--- src/rtl/cache_ctrl_if.sv ---
`default_nettype none
// ============================================================================
//  Module      : cache_ctrl_if
//  Description : Bundles the CPU request/response, cache-array control and
//                backing-RAM handshake signals of the cache controller.
//                slave  = controller view, master = environment view.
//  Revision    : 1.0  initial release
// ============================================================================
interface cache_ctrl_if #(
    parameter int WIDTH     = 8,
    parameter int WAYS      = 4,
    parameter int RAM_DEPTH = 256
);
    localparam int AW = $clog2(RAM_DEPTH);
    localparam int WW = $clog2(WAYS);

    // CPU side
    logic             req_valid;
    logic             req_we;
    logic [AW-1:0]    req_addr;
    logic [WIDTH-1:0] req_wdata;
    logic             req_ready;
    logic             resp_valid;
    logic [WIDTH-1:0] resp_rdata;

    // Cache arrays
    logic [AW-1:0]    cache_addr;
    logic             cache_re;
    logic             cache_we;
    logic [WW-1:0]    cache_way;
    logic [WIDTH-1:0] cache_wdata;
    logic             cache_hit;
    logic [WW-1:0]    cache_hit_way;
    logic [WIDTH-1:0] cache_rdata;
    logic [WW-1:0]    replace_way;

    // Backing RAM
    logic             mem_req;
    logic             mem_we;
    logic [AW-1:0]    mem_addr;
    logic [WIDTH-1:0] mem_wdata;
    logic             mem_ack;
    logic [WIDTH-1:0] mem_rdata;

    modport slave (
        input  req_valid, req_we, req_addr, req_wdata,
        input  cache_hit, cache_hit_way, cache_rdata, replace_way,
        input  mem_ack, mem_rdata,
        output req_ready, resp_valid, resp_rdata,
        output cache_addr, cache_re, cache_we, cache_way, cache_wdata,
        output mem_req, mem_we, mem_addr, mem_wdata
    );

    modport master (
        output req_valid, req_we, req_addr, req_wdata,
        output cache_hit, cache_hit_way, cache_rdata, replace_way,
        output mem_ack, mem_rdata,
        input  req_ready, resp_valid, resp_rdata,
        input  cache_addr, cache_re, cache_we, cache_way, cache_wdata,
        input  mem_req, mem_we, mem_addr, mem_wdata
    );
endinterface
`default_nettype wire

--- src/rtl/cache_ctrl.sv ---
`default_nettype none
// ============================================================================
//  Module      : cache_ctrl
//  Description : Sequencing FSM for a set-associative, write-through,
//                read-allocate cache. One request at a time: tag lookup,
//                RAM refill on read miss, RAM write for every store.
//                Optional macro CACHE_CTRL_STATS_EN adds saturating
//                hit/miss counters.
//  Revision    : 1.0  initial release
// ============================================================================
module cache_ctrl #(
    parameter int WIDTH      = 8,
    parameter int WAYS       = 4,
    parameter int TOTAL_SIZE = 16,
    parameter int RAM_DEPTH  = 256
) (
    input  logic        clk,
    input  logic        rst,          // asynchronous, active low
    cache_ctrl_if.slave bus
`ifdef CACHE_CTRL_STATS_EN
    ,
    output logic [15:0] hit_count,
    output logic [15:0] miss_count
`endif
);
    localparam int AW = $clog2(RAM_DEPTH);

    // Reject geometries the index/tag split downstream cannot represent
    if (((TOTAL_SIZE % WAYS) != 0) || ((1 << $clog2(WAYS)) != WAYS)) begin : g_cfg_check
        $error("cache_ctrl: WAYS must be a power of two dividing TOTAL_SIZE");
    end

    typedef enum logic [2:0] {
        S_IDLE   = 3'd0,
        S_LOOKUP = 3'd1,
        S_MEM_RD = 3'd2,
        S_FILL   = 3'd3,
        S_MEM_WR = 3'd4,
        S_RESP   = 3'd5
    } state_t;

    state_t           r_state;
    state_t           w_next_state;
    logic             r_we;
    logic [AW-1:0]    r_addr;
    logic [WIDTH-1:0] r_wdata;
    logic [WIDTH-1:0] r_data;

    // State register
    always_ff @(posedge clk or negedge rst) begin
        if (!rst) begin
            r_state <= S_IDLE;
        end else begin
            r_state <= w_next_state;
        end
    end

    // Request latch and read-data capture (from hit lookup or RAM refill)
    always_ff @(posedge clk or negedge rst) begin
        if (!rst) begin
            r_we    <= 1'b0;
            r_addr  <= '0;
            r_wdata <= '0;
            r_data  <= '0;
        end else begin
            if (r_state == S_IDLE && bus.req_valid) begin
                r_we    <= bus.req_we;
                r_addr  <= bus.req_addr;
                r_wdata <= bus.req_wdata;
            end
            if (r_state == S_LOOKUP && !r_we && bus.cache_hit) begin
                r_data <= bus.cache_rdata;
            end
            if (r_state == S_MEM_RD && bus.mem_ack) begin
                r_data <= bus.mem_rdata;
            end
        end
    end

    // Next-state and output decode; every output is idle-low by default
    always_comb begin
        w_next_state     = r_state;
        bus.req_ready    = 1'b0;
        bus.resp_valid   = 1'b0;
        bus.resp_rdata   = '0;
        bus.cache_addr   = '0;
        bus.cache_re     = 1'b0;
        bus.cache_we     = 1'b0;
        bus.cache_way    = '0;
        bus.cache_wdata  = '0;
        bus.mem_req      = 1'b0;
        bus.mem_we       = 1'b0;
        bus.mem_addr     = '0;
        bus.mem_wdata    = '0;

        unique case (r_state)
            S_IDLE: begin
                bus.req_ready = 1'b1;
                if (bus.req_valid) begin
                    w_next_state = S_LOOKUP;
                end
            end
            S_LOOKUP: begin
                bus.cache_addr = r_addr;
                if (bus.cache_hit) begin
                    if (r_we) begin
                        // Update the resident copy, then write through
                        bus.cache_we    = 1'b1;
                        bus.cache_way   = bus.cache_hit_way;
                        bus.cache_wdata = r_wdata;
                        w_next_state    = S_MEM_WR;
                    end else begin
                        // Read strobe also refreshes LRU for this way
                        bus.cache_re = 1'b1;
                        w_next_state = S_RESP;
                    end
                end else begin
                    // Write miss: no allocate, RAM write only
                    w_next_state = r_we ? S_MEM_WR : S_MEM_RD;
                end
            end
            S_MEM_RD: begin
                bus.cache_addr = r_addr;
                bus.mem_req    = 1'b1;
                bus.mem_addr   = r_addr;
                if (bus.mem_ack) begin
                    w_next_state = S_FILL;
                end
            end
            S_FILL: begin
                bus.cache_addr  = r_addr;
                bus.cache_we    = 1'b1;
                bus.cache_way   = bus.replace_way;
                bus.cache_wdata = r_data;
                w_next_state    = S_RESP;
            end
            S_MEM_WR: begin
                bus.cache_addr = r_addr;
                bus.mem_req    = 1'b1;
                bus.mem_we     = 1'b1;
                bus.mem_addr   = r_addr;
                bus.mem_wdata  = r_wdata;
                if (bus.mem_ack) begin
                    w_next_state = S_RESP;
                end
            end
            S_RESP: begin
                bus.cache_addr = r_addr;
                bus.resp_valid = 1'b1;
                bus.resp_rdata = r_we ? '0 : r_data;
                w_next_state   = S_IDLE;
            end
            default: begin
                w_next_state = S_IDLE;
            end
        endcase
    end

`ifdef CACHE_CTRL_STATS_EN
    logic [15:0] r_hit_count;
    logic [15:0] r_miss_count;

    // Saturating hit/miss counters, one step per lookup outcome
    always_ff @(posedge clk or negedge rst) begin
        if (!rst) begin
            r_hit_count  <= 16'd0;
            r_miss_count <= 16'd0;
        end else if (r_state == S_LOOKUP) begin
            if (bus.cache_hit) begin
                if (r_hit_count != 16'hFFFF) begin
                    r_hit_count <= r_hit_count + 16'd1;
                end
            end else begin
                if (r_miss_count != 16'hFFFF) begin
                    r_miss_count <= r_miss_count + 16'd1;
                end
            end
        end
    end

    assign hit_count  = r_hit_count;
    assign miss_count = r_miss_count;
`endif

endmodule
`default_nettype wire

--- src/flat_wrapper.sv ---
// flat-port wrapper written by rule: the top's interface ports become plain ports
module cache_ctrl_flat 
#(
    parameter int WIDTH      = 8,
    parameter int WAYS       = 4,
    parameter int TOTAL_SIZE = 16,
    parameter int RAM_DEPTH  = 256
)
  (clk, rst, bus_req_valid, bus_req_we, bus_req_addr, bus_req_wdata, bus_cache_hit, bus_cache_hit_way, bus_cache_rdata, bus_replace_way, bus_mem_ack, bus_mem_rdata, bus_req_ready, bus_resp_valid, bus_resp_rdata, bus_cache_addr, bus_cache_re, bus_cache_we, bus_cache_way, bus_cache_wdata, bus_mem_req, bus_mem_we, bus_mem_addr, bus_mem_wdata);
  cache_ctrl_if #(.WIDTH(WIDTH), .WAYS(WAYS), .RAM_DEPTH(RAM_DEPTH)) bus_i ();
  input  logic clk;
  input  logic rst;
  input wire logic [$bits(bus_i.req_valid)-1:0] bus_req_valid;
  input wire logic [$bits(bus_i.req_we)-1:0] bus_req_we;
  input wire logic [$bits(bus_i.req_addr)-1:0] bus_req_addr;
  input wire logic [$bits(bus_i.req_wdata)-1:0] bus_req_wdata;
  input wire logic [$bits(bus_i.cache_hit)-1:0] bus_cache_hit;
  input wire logic [$bits(bus_i.cache_hit_way)-1:0] bus_cache_hit_way;
  input wire logic [$bits(bus_i.cache_rdata)-1:0] bus_cache_rdata;
  input wire logic [$bits(bus_i.replace_way)-1:0] bus_replace_way;
  input wire logic [$bits(bus_i.mem_ack)-1:0] bus_mem_ack;
  input wire logic [$bits(bus_i.mem_rdata)-1:0] bus_mem_rdata;
  output wire logic [$bits(bus_i.req_ready)-1:0] bus_req_ready;
  output wire logic [$bits(bus_i.resp_valid)-1:0] bus_resp_valid;
  output wire logic [$bits(bus_i.resp_rdata)-1:0] bus_resp_rdata;
  output wire logic [$bits(bus_i.cache_addr)-1:0] bus_cache_addr;
  output wire logic [$bits(bus_i.cache_re)-1:0] bus_cache_re;
  output wire logic [$bits(bus_i.cache_we)-1:0] bus_cache_we;
  output wire logic [$bits(bus_i.cache_way)-1:0] bus_cache_way;
  output wire logic [$bits(bus_i.cache_wdata)-1:0] bus_cache_wdata;
  output wire logic [$bits(bus_i.mem_req)-1:0] bus_mem_req;
  output wire logic [$bits(bus_i.mem_we)-1:0] bus_mem_we;
  output wire logic [$bits(bus_i.mem_addr)-1:0] bus_mem_addr;
  output wire logic [$bits(bus_i.mem_wdata)-1:0] bus_mem_wdata;
  assign bus_i.req_valid = bus_req_valid;
  assign bus_i.req_we = bus_req_we;
  assign bus_i.req_addr = bus_req_addr;
  assign bus_i.req_wdata = bus_req_wdata;
  assign bus_i.cache_hit = bus_cache_hit;
  assign bus_i.cache_hit_way = bus_cache_hit_way;
  assign bus_i.cache_rdata = bus_cache_rdata;
  assign bus_i.replace_way = bus_replace_way;
  assign bus_i.mem_ack = bus_mem_ack;
  assign bus_i.mem_rdata = bus_mem_rdata;
  assign bus_req_ready = bus_i.req_ready;
  assign bus_resp_valid = bus_i.resp_valid;
  assign bus_resp_rdata = bus_i.resp_rdata;
  assign bus_cache_addr = bus_i.cache_addr;
  assign bus_cache_re = bus_i.cache_re;
  assign bus_cache_we = bus_i.cache_we;
  assign bus_cache_way = bus_i.cache_way;
  assign bus_cache_wdata = bus_i.cache_wdata;
  assign bus_mem_req = bus_i.mem_req;
  assign bus_mem_we = bus_i.mem_we;
  assign bus_mem_addr = bus_i.mem_addr;
  assign bus_mem_wdata = bus_i.mem_wdata;
  cache_ctrl #(.WIDTH(WIDTH), .WAYS(WAYS), .TOTAL_SIZE(TOTAL_SIZE), .RAM_DEPTH(RAM_DEPTH)) u_core (.clk(clk), .rst(rst), .bus(bus_i));
endmodule
--- config.mk ---
export PLATFORM = asap7
export DESIGN_NAME = cache_ctrl_flat
export DESIGN_NICKNAME = d
export VERILOG_FILES = /design/src/rtl/cache_ctrl_if.sv /design/src/rtl/cache_ctrl.sv /design/src/flat_wrapper.sv
export SDC_FILE = /design/constraint.sdc
export NUM_CORES = 1
export LEC_CHECK = 0
export ABC_CLOCK_PERIOD_IN_PS = 485
export BUFFER_PORTS_ARGS = -buffer_cell BUFx2_ASAP7_75t_R
export CAP_MARGIN = 20
export CORE_ASPECT_RATIO = 1.4
export CORE_MARGIN = 1.2
export CORE_UTILIZATION = 54
export CORNER = BC
export DETAILED_ROUTE_END_ITERATION = 16
export PLACE_DENSITY = 0.94
export RECOVER_POWER = 25
export SYNTH_ARGS = -nofsm -noshare
export SYNTH_HDL_FRONTEND = slang
export SYNTH_SLANG_ARGS = --single-unit
--- constraint.sdc ---
# times in ps, capacitances in fF
create_clock -name clk -period 485 [get_ports clk]
set_clock_uncertainty 10 [all_clocks]
set_input_delay 72.75 -clock clk [delete_from_list [all_inputs] [get_ports clk]]
set_output_delay 72.75 -clock clk [all_outputs]
set_load 1 [all_outputs]
==> results of run 1 <==
## stage by stage
stage / total power [uW] / cells
finish: 597.6 / 363
global placement: 552.1 / 359
CTS: 599.2 / 363
floorplan: 500.1 / 225
global route: 620.2 / 363
detailed placement: 558.2 / 359
## cell type report
type / count / area (um^2)
Clock buffer: 4 / 0.3937
Fill cell: 281 / 14.54
Inverter: 16 / 0.8165
Multi-Input combinational cell: 136 / 14.74
Sequential cell: 28 / 10.61
Tap cell: 62 / 1.808
Tie cell: 28 / 1.225
Timing Repair Buffer: 89 / 6.488
## path summary, 6_finish.rpt
| path | cells past startpoint | end | startpoint | slack, ps |
|---|---|---|---|---|
| min in group clk | 2 | u_core.r_wdata[3] | bus_req_wdata[3] | 34 |
| worst max-delay path | 5 | bus_cache_way[1] | u_core.r_state[1] | 124 |
| worst min register to register | 2 | u_core.r_data[7] | u_core.r_data[7] | 47 |
| worst max register to register | 2 | u_core.r_wdata[5] | u_core.r_state[1] | 216 |
| max in group asynchronous | 1 | u_core.r_data[6] | rst | 409 |
| worst min-delay path | 1 | u_core.r_addr[3] | rst | 31 |
## power by group
part / internal (uW) / switching [uW]
clock network: 17.8 / 25.3
logic: 167 / 166
registers: 150 / 72.1
total: 335 / 263
## metal layers
layer,routed length (um),global-route usage (%),vias to the layer above
M2,175,14.75,1170
M5,56,4.743,0
M3,305,16.88,166
M7,0,0,-
M6,0,0,0
M4,68,2.392,53
M1,-,-,868
## state kept, by name (all words and copies together) (netlist names)
name	flops
u_core.r_state	3
u_core.r_wdata	8
u_core.r_data	8
u_core.r_addr	8
u_core.r_we	1
## cell usage in the layout, fill, tap and decap left out
cell,n
AO32x1_ASAP7_75t_R,3
TIEHIx1_ASAP7_75t_R,28
AND3x1_ASAP7_75t_R,11
AND2x2_ASAP7_75t_R,1
NOR3x1_ASAP7_75t_R,1
AO21x1_ASAP7_75t_R,8
DFFASRHQNx1_ASAP7_75t_R,28
OAI22x1_ASAP7_75t_R,8
INVx4_ASAP7_75t_R,1
AND2x4_ASAP7_75t_R,2
INVx3_ASAP7_75t_R,2
XOR2x2_ASAP7_75t_R,1
OR4x1_ASAP7_75t_R,7
OAI21x1_ASAP7_75t_R,1
INVx2_ASAP7_75t_R,1
AO21x2_ASAP7_75t_R,13
INVx1_ASAP7_75t_R,12
AO221x1_ASAP7_75t_R,8
BUFx8_ASAP7_75t_R,1
AND5x1_ASAP7_75t_R,1
AO31x2_ASAP7_75t_R,7
NOR2x1_ASAP7_75t_R,43
BUFx2_ASAP7_75t_R,92
OR5x1_ASAP7_75t_R,1
OR3x1_ASAP7_75t_R,4
NAND2x1_ASAP7_75t_R,6
AOI21x1_ASAP7_75t_R,1
OR3x2_ASAP7_75t_R,1
OA21x2_ASAP7_75t_R,8
## kinds of logic (layout without fill, tap and decap cells)
group	Yosys count	after routing	synth area share, %
other	1	28	0.1551
flip-flops	28	28	37.64
XOR/XNOR	1	1	0.5688
AND/OR/NAND/NOR	78	78	25.49
AO/OA/AOI/OAI	57	57	26.22
buffers and inverters	33	109	9.928
==> qor.json, run 1 <==
{
  "detailedPlace.worstSlack": {"value": 172.4, "unit": "ps"},
  "worst_ep_arrival_time": {"value": 278, "unit": "ps"},
  "crit_path_max_fanout": {"value": 17},
  "floorplan.core_area": {"value": 50.62, "unit": "um^2"},
  "vias_per_cell": {"value": 6.218},
  "ys_dominant_reg_cell": {"value": "DFFASRHQNx1_ASAP7_75t_R"},
  "ir_drop": {"value": 3.412, "unit": "mV"},
  "placement_rows": {"value": 31},
  "ctsHoldBuffers": {"value": 0},
  "synth_seq_cells": {"value": 28},
  "ctsResizeCount": {"value": 0},
  "die_w": {"value": 8.507, "unit": "um"},
  "drc": {"value": 0},
  "critPathRequiredTime": {"value": 402, "unit": "ps"},
  "cts.reportedPaths.clkPinSlew": {"value": 33, "unit": "ps"},
  "global_route.overflow_total": {"value": 0},
  "ys_top_cells_by_count": {"value": "NOR2x1_ASAP7_75t_R (43), DFFASRHQNx1_ASAP7_75t_R (28), AO21x2_ASAP7_75t_R (13), INVx1_ASAP7_75t_R (12), AND3x1_ASAP7_75t_R (11)"},
  "post-route-period-util": {"value": 74.44, "unit": "%"},
  "drt-pass1-iter-count": {"value": 3},
  "ys_types": {"value": 32},
  "clk_latency_worst_skew_pair": {"value": 38, "unit": "ps"},
  "global_route_wire_length_before_repair": {"value": 970, "unit": "um"},
  "initial_core_util": {"value": 55.70, "unit": "%"},
  "rsz0062_at_grt": {"value": "false"},
  "syn-mean-instance-area": {"value": 0.1424, "unit": "um^2"},
  "timing.final.hold_violations": {"value": 0},
  "syn-instance-count": {"value": 198},
  "postCtsSetupRepairBufs": {"value": 0},
  "hold_path.class": {"value": "in2async"},
  "report.final.slew_viol_count": {"value": 0},
  "io_buffers": {"value": 89},
  "worst-path-buf-inv": {"value": 3},
  "vias_after_detailed_routing": {"value": 2257},
  "tritoncts": {"value": "done"},
  "pwr_dens": {"value": 16560, "unit": "nW/um^2"},
  "grt_pass1_vias": {"value": 2234},
  "routability_congestion_estimate_from_global_placement": {"value": 0.5093},
  "top_level_ports": {"value": 90},
  "timing.hold.ws": {"value": 30.55, "unit": "ps"},
  "fmax": {"value": 2770, "unit": "MHz"},
  "wl_per_cell": {"value": 1.672, "unit": "um"},
  "timing.critical_path.slowest_cell_delay": {"value": 87, "unit": "ps"},
  "async_flop_share": {"value": 100.0, "unit": "%"},
  "number_of_h_tree_levels": {"value": 1},
  "drt_wl_total": {"value": 607, "unit": "um"},
  "inserted_clock_buffers": {"value": 3},
  "status": {"value": "completed"},
  "ys_seq_area_share": {"value": 37.64, "unit": "%"},
  "synth_area_leader_cell": {"value": "DFFASRHQNx1_ASAP7_75t_R"},
  "cts.sinks": {"value": 28},
  "post_synth_main_area_contributors": {"value": "DFFASRHQNx1_ASAP7_75t_R (38%), NOR2x1_ASAP7_75t_R (13%), AO31x2_ASAP7_75t_R (5.8%)"},
  "finalCriticalPeriod": {"value": 361.0, "unit": "ps"},
  "design.die.area": {"value": 93.15, "unit": "um^2"},
  "startpoint_type": {"value": "register"},
  "dp_hpwl": {"value": 502.7, "unit": "um"},
  "drtAntennaViolNets": {"value": 0},
  "synth_area": {"value": 28.20, "unit": "um^2"},
  "setup_tns_final": {"value": 0, "unit": "ps"},
  "tightestPinTransition": {"value": 216.8, "unit": "ps"},
  "worstPathCellList": {"value": "INVx4 > OR5x1 > INVx1 > AO32x1 > BUFx2"},
  "yosysTopAreaCellShare": {"value": 37.64, "unit": "%"},
  "grt_usage": {"value": 7.962, "unit": "%"},
  "num_antenna_cells": {"value": 0},
  "placement.cell_area": {"value": 35.69, "unit": "um^2"},
  "timing.critical_path.max_delay_family": {"value": "flip-flops"},
  "die-height": {"value": 10.95, "unit": "um"},
  "finalSetupViolCount": {"value": 0},
  "cap_violations": {"value": 0},
  "drive_above_1_share": {"value": 43.19, "unit": "%"},
  "post-synth-top-count-cell": {"value": "NOR2x1_ASAP7_75t_R"},
  "ctsRootBufferMaster": {"value": "BUFx2_ASAP7_75t_R"},
  "grt_max_degree": {"value": 35},
  "layout.nets": {"value": 344},
  "cts_buffer_depth": {"value": 2},
  "final_critical_path_setup_slack": {"value": 124.0, "unit": "ps"},
  "critical-path-slowest-cell": {"value": "DFFASRHQNx1_ASAP7_75t_R"},
  "area_grow_syn2layout": {"value": 27.97, "unit": "%"},
  "endpoint_kind": {"value": "output port"},
  "post-route-cell-area": {"value": 36.09, "unit": "um^2"},
  "slew-limit-headroom": {"value": 32.26, "unit": "%"},
  "synth_warnings": {"value": 1},
  "static-leakage-power": {"value": 0.01659, "unit": "uW"},
  "fin_util": {"value": 71.28, "unit": "%"},
  "dr.first_iter.drc_count": {"value": 54},
  "setup.worst_path.class": {"value": "reg2out"}
}
Power figures use the tool's default switching activity.
==> run 2: changes to the inputs <==
- ABC_CLOCK_PERIOD_IN_PS: 485 -> 340
- CORE_UTILIZATION: 54 -> 50
- PLACE_DENSITY: 0.94 -> 0.89
- clock period: 485 -> 340 ps (I/O delays scaled with it)
==> qor.json, run 2 (same netlist as run 1, synthesis figures left out) <==
{
  "report.final.slew_viol_count": {"value": 0, "change": "unchanged"},
  "critical-path-slowest-cell": {"value": "DFFASRHQNx1_ASAP7_75t_R", "change": "unchanged"},
  "post-route-cell-area": {"value": 36.23, "unit": "um^2", "change": "was 36.09 um^2"},
  "ir_drop": {"value": 4.261, "unit": "mV", "change": "was 3.412 mV"},
  "final_cell_mix": {"value": "BUFx2_ASAP7_75t_R (92), NOR2x1_ASAP7_75t_R (43), DFFASRHQNx1_ASAP7_75t_R (28), TIEHIx1_ASAP7_75t_R (28), AO21x2_ASAP7_75t_R (13)", "change": "unchanged"},
  "static-leakage-power": {"value": 0.01672, "unit": "uW", "change": "was 0.01659 uW"},
  "tightestPinTransition": {"value": 93.50, "unit": "ps", "change": "was 216.8 ps"},
  "grt_max_degree": {"value": 35, "change": "unchanged"},
  "finalCriticalPeriod": {"value": 317.3, "unit": "ps"},
  "floorplan.core_area": {"value": 54.12, "unit": "um^2", "change": "was 50.62 um^2"},
  "drt-pass1-iter-count": {"value": 3, "change": "unchanged"},
  "ctsHoldBuffers": {"value": 0, "change": "unchanged"},
  "ctsRootBufferMaster": {"value": "BUFx2_ASAP7_75t_R", "change": "unchanged"},
  "rsz0062_at_grt": {"value": "false", "change": "unchanged"},
  "ctsResizeCount": {"value": 0, "change": "unchanged"},
  "dr.first_iter.drc_count": {"value": 35, "change": "was 54"},
  "fmax": {"value": 3152, "unit": "MHz"},
  "global_route_wire_length_before_repair": {"value": 978, "unit": "um", "change": "was 970 um"},
  "critPathRequiredTime": {"value": 279, "unit": "ps", "change": "was 402 ps"},
  "number_of_h_tree_levels": {"value": 1, "change": "unchanged"},
  "worstPathCellList": {"value": "INVx3 > OR5x1 > INVx1 > AO32x1 > BUFx2", "change": "was INVx4 > OR5x1 > INVx1 > AO32x1 > BUFx2"},
  "endpoint_kind": {"value": "output port", "change": "unchanged"},
  "io_buffers": {"value": 89, "change": "unchanged"},
  "worstReg2RegEnd": {"value": "u_core.r_data[0]", "change": "was u_core.r_wdata[5]"},
  "global_route.overflow_total": {"value": 0, "change": "unchanged"},
  "hold_path.class": {"value": "in2async", "change": "unchanged"},
  "timing.critical_path.slowest_cell_delay": {"value": 74, "unit": "ps", "change": "was 87 ps"},
  "dp_hpwl": {"value": 510.4, "unit": "um", "change": "was 502.7 um"},
  "drt-m2-wl": {"value": 200, "unit": "um", "change": "was 175 um"},
  "cts.reportedPaths.clkPinSlew": {"value": 33, "unit": "ps", "change": "about the same"},
  "vias_after_detailed_routing": {"value": 2188, "change": "was 2257"},
  "post-layout-total-power": {"value": 840.7, "unit": "uW", "change": "was 597.6 uW"},
  "place.detailed.instances": {"value": 364, "change": "was 359"},
  "layout.nets": {"value": 347, "change": "was 344"},
  "fin_util": {"value": 66.95, "unit": "%", "change": "was 71.28%"},
  "grt_pass1_vias": {"value": 2118, "change": "was 2234"},
  "crit_path_max_fanout": {"value": 14, "change": "was 17"},
  "finalSetupViolCount": {"value": 0, "change": "unchanged"},
  "grt_usage": {"value": 7.602, "unit": "%", "change": "was 7.962%"},
  "placement.cell_area": {"value": 36.01, "unit": "um^2", "change": "was 35.69 um^2"},
  "rr_startpoint": {"value": "u_core.r_state[0]", "change": "was u_core.r_state[1]"},
  "vias_per_cell": {"value": 5.962, "change": "was 6.218"},
  "drt_wl_total": {"value": 604, "unit": "um", "change": "was 607 um"},
  "setup.worst_path.class": {"value": "reg2out", "change": "unchanged"},
  "largest_registers": {"value": "u_core.r_addr x8, u_core.r_data x8, u_core.r_wdata x8", "change": "unchanged"},
  "post-route-period-util": {"value": 93.33, "unit": "%"},
  "wl_m4": {"value": 47, "unit": "um", "change": "was 68 um"},
  "drive_above_1_share": {"value": 43.56, "unit": "%", "change": "was 43.19%"},
  "timing.final.hold_violations": {"value": 0, "change": "unchanged"},
  "most_common_cell_after_layout_fill_and_taps_aside": {"value": "BUFx2_ASAP7_75t_R", "change": "unchanged"},
  "die-height": {"value": 11.28, "unit": "um", "change": "was 10.95 um"},
  "drtAntennaViolNets": {"value": 0, "change": "unchanged"},
  "clk_latency_worst_skew_pair": {"value": 37, "unit": "ps", "change": "was 38 ps"},
  "pwr_dens": {"value": 23200, "unit": "nW/um^2", "change": "was 16560 nW/um^2"},
  "worst-path-buf-inv": {"value": 3, "change": "unchanged"},
  "cap_violations": {"value": 0, "change": "unchanged"},
  "inserted_clock_buffers": {"value": 3, "change": "unchanged"},
  "tritoncts": {"value": "done", "change": "unchanged"},
  "timing.critical_path.max_delay_family": {"value": "flip-flops", "change": "unchanged"},
  "drc": {"value": 0, "change": "unchanged"},
  "setup_tns_final": {"value": 0, "unit": "ps", "change": "unchanged"},
  "cts.sinks": {"value": 28, "change": "unchanged"},
  "postCtsSetupRepairBufs": {"value": 0, "change": "unchanged"},
  "routability_congestion_estimate_from_global_placement": {"value": 0.4975, "change": "was 0.5093"},
  "startpoint_type": {"value": "register", "change": "unchanged"},
  "die_w": {"value": 8.746, "unit": "um", "change": "was 8.507 um"},
  "initial_core_util": {"value": 52.10, "unit": "%", "change": "was 55.70%"},
  "num_antenna_cells": {"value": 0, "change": "unchanged"},
  "stdcell_count": {"value": 367, "change": "was 363"},
  "status": {"value": "completed", "change": "unchanged"},
  "ff2ff_setup_slack": {"value": 127, "unit": "ps", "change": "was 216 ps"},
  "wl_per_cell": {"value": 1.646, "unit": "um", "change": "was 1.672 um"},
  "reg2regPathDepth": {"value": 4, "change": "was 2"},
  "slew-limit-headroom": {"value": 70.78, "unit": "%", "change": "was 32.26%"},
  "area_grow_syn2layout": {"value": 28.49, "unit": "%", "change": "was 27.97%"},
  "top_level_ports": {"value": 90, "change": "unchanged"},
  "placement_rows": {"value": 32, "change": "was 31"},
  "cts_buffer_depth": {"value": 2, "change": "unchanged"},
  "design.die.area": {"value": 98.69, "unit": "um^2", "change": "was 93.15 um^2"},
  "dr_wl_m3": {"value": 302, "unit": "um", "change": "was 305 um"},
  "maxUsedRoutingLayer": {"value": "M5", "change": "unchanged"},
  "worst_ep_arrival_time": {"value": 256, "unit": "ps", "change": "was 278 ps"}
}
==> run 2: changes by cell type in the layout (fill, tap and decap cells not counted), sizes merged <==
| cell | change |
|---|---|
| BUF | +2 |
==> run 2: worst register-to-register path, stage delays in order (launching register included) <==
cell	delay [ps]
DFFASRHQNx1_ASAP7_75t_R	80
INVx1_ASAP7_75t_R	28
OR3x2_ASAP7_75t_R	38
AOI21x1_ASAP7_75t_R	23
OA21x2_ASAP7_75t_R	22
==> run 2: through the flow <==
| step | setup slack, ps | hold slack, ps |
|---|---|---|
| after floorplan | 136.3 | 24.10 |
| after global placement | 69.32 | 44.70 |
| after detailed placement | 66.84 | 45.01 |
| after CTS | 21.11 | 12.47 |
| after global routing | 12.51 | 9.978 |
| final | 22.69 | 8.434 |
==> run 2: report_power, final <==
part	switching, uW	total, uW	internal (uW)
combinational	254	494	239
sequential	85.1	299	214
clock	35.4	47.6	12.2
total	375	841	466
==> run 2: cell type report <==
type | instances | area (um^2)
tap | 64 | 1.866
inverter | 16 | 0.8165
fill | 294 | 17.89
sequential | 28 | 10.61
tie | 28 | 1.225
timing repair buffer | 92 | 6.751
clock buffer | 3 | 0.2187
multi-input combinational | 136 | 14.74
==> run 2: worst max path at each step <==
| stage | from | slack, ps | to | cells after the start |
|---|---|---|---|---|
| after global placement | u_core.r_state[2] | 69 | bus_cache_way[0] | 5 |
| after global routing | u_core.r_state[2] | 13 | bus_cache_way[0] | 5 |
| after CTS | u_core.r_state[2] | 21 | bus_cache_way[1] | 5 |
| final | u_core.r_state[2] | 23 | bus_cache_way[1] | 5 |
| after floorplan | u_core.r_state[2] | 136 | bus_cache_way[0] | 6 |
| after detailed placement | u_core.r_state[2] | 67 | bus_cache_way[1] | 5 |
==> run 2: per-layer routing <==
layer | GRT usage (%) | up-vias
M4 | 1.740 | 53
M6 | 0 | 0
M5 | 4.167 | 0
M2 | 14.85 | 1128
M3 | 16.31 | 134
M7 | 0 | -
M1 | - | 873
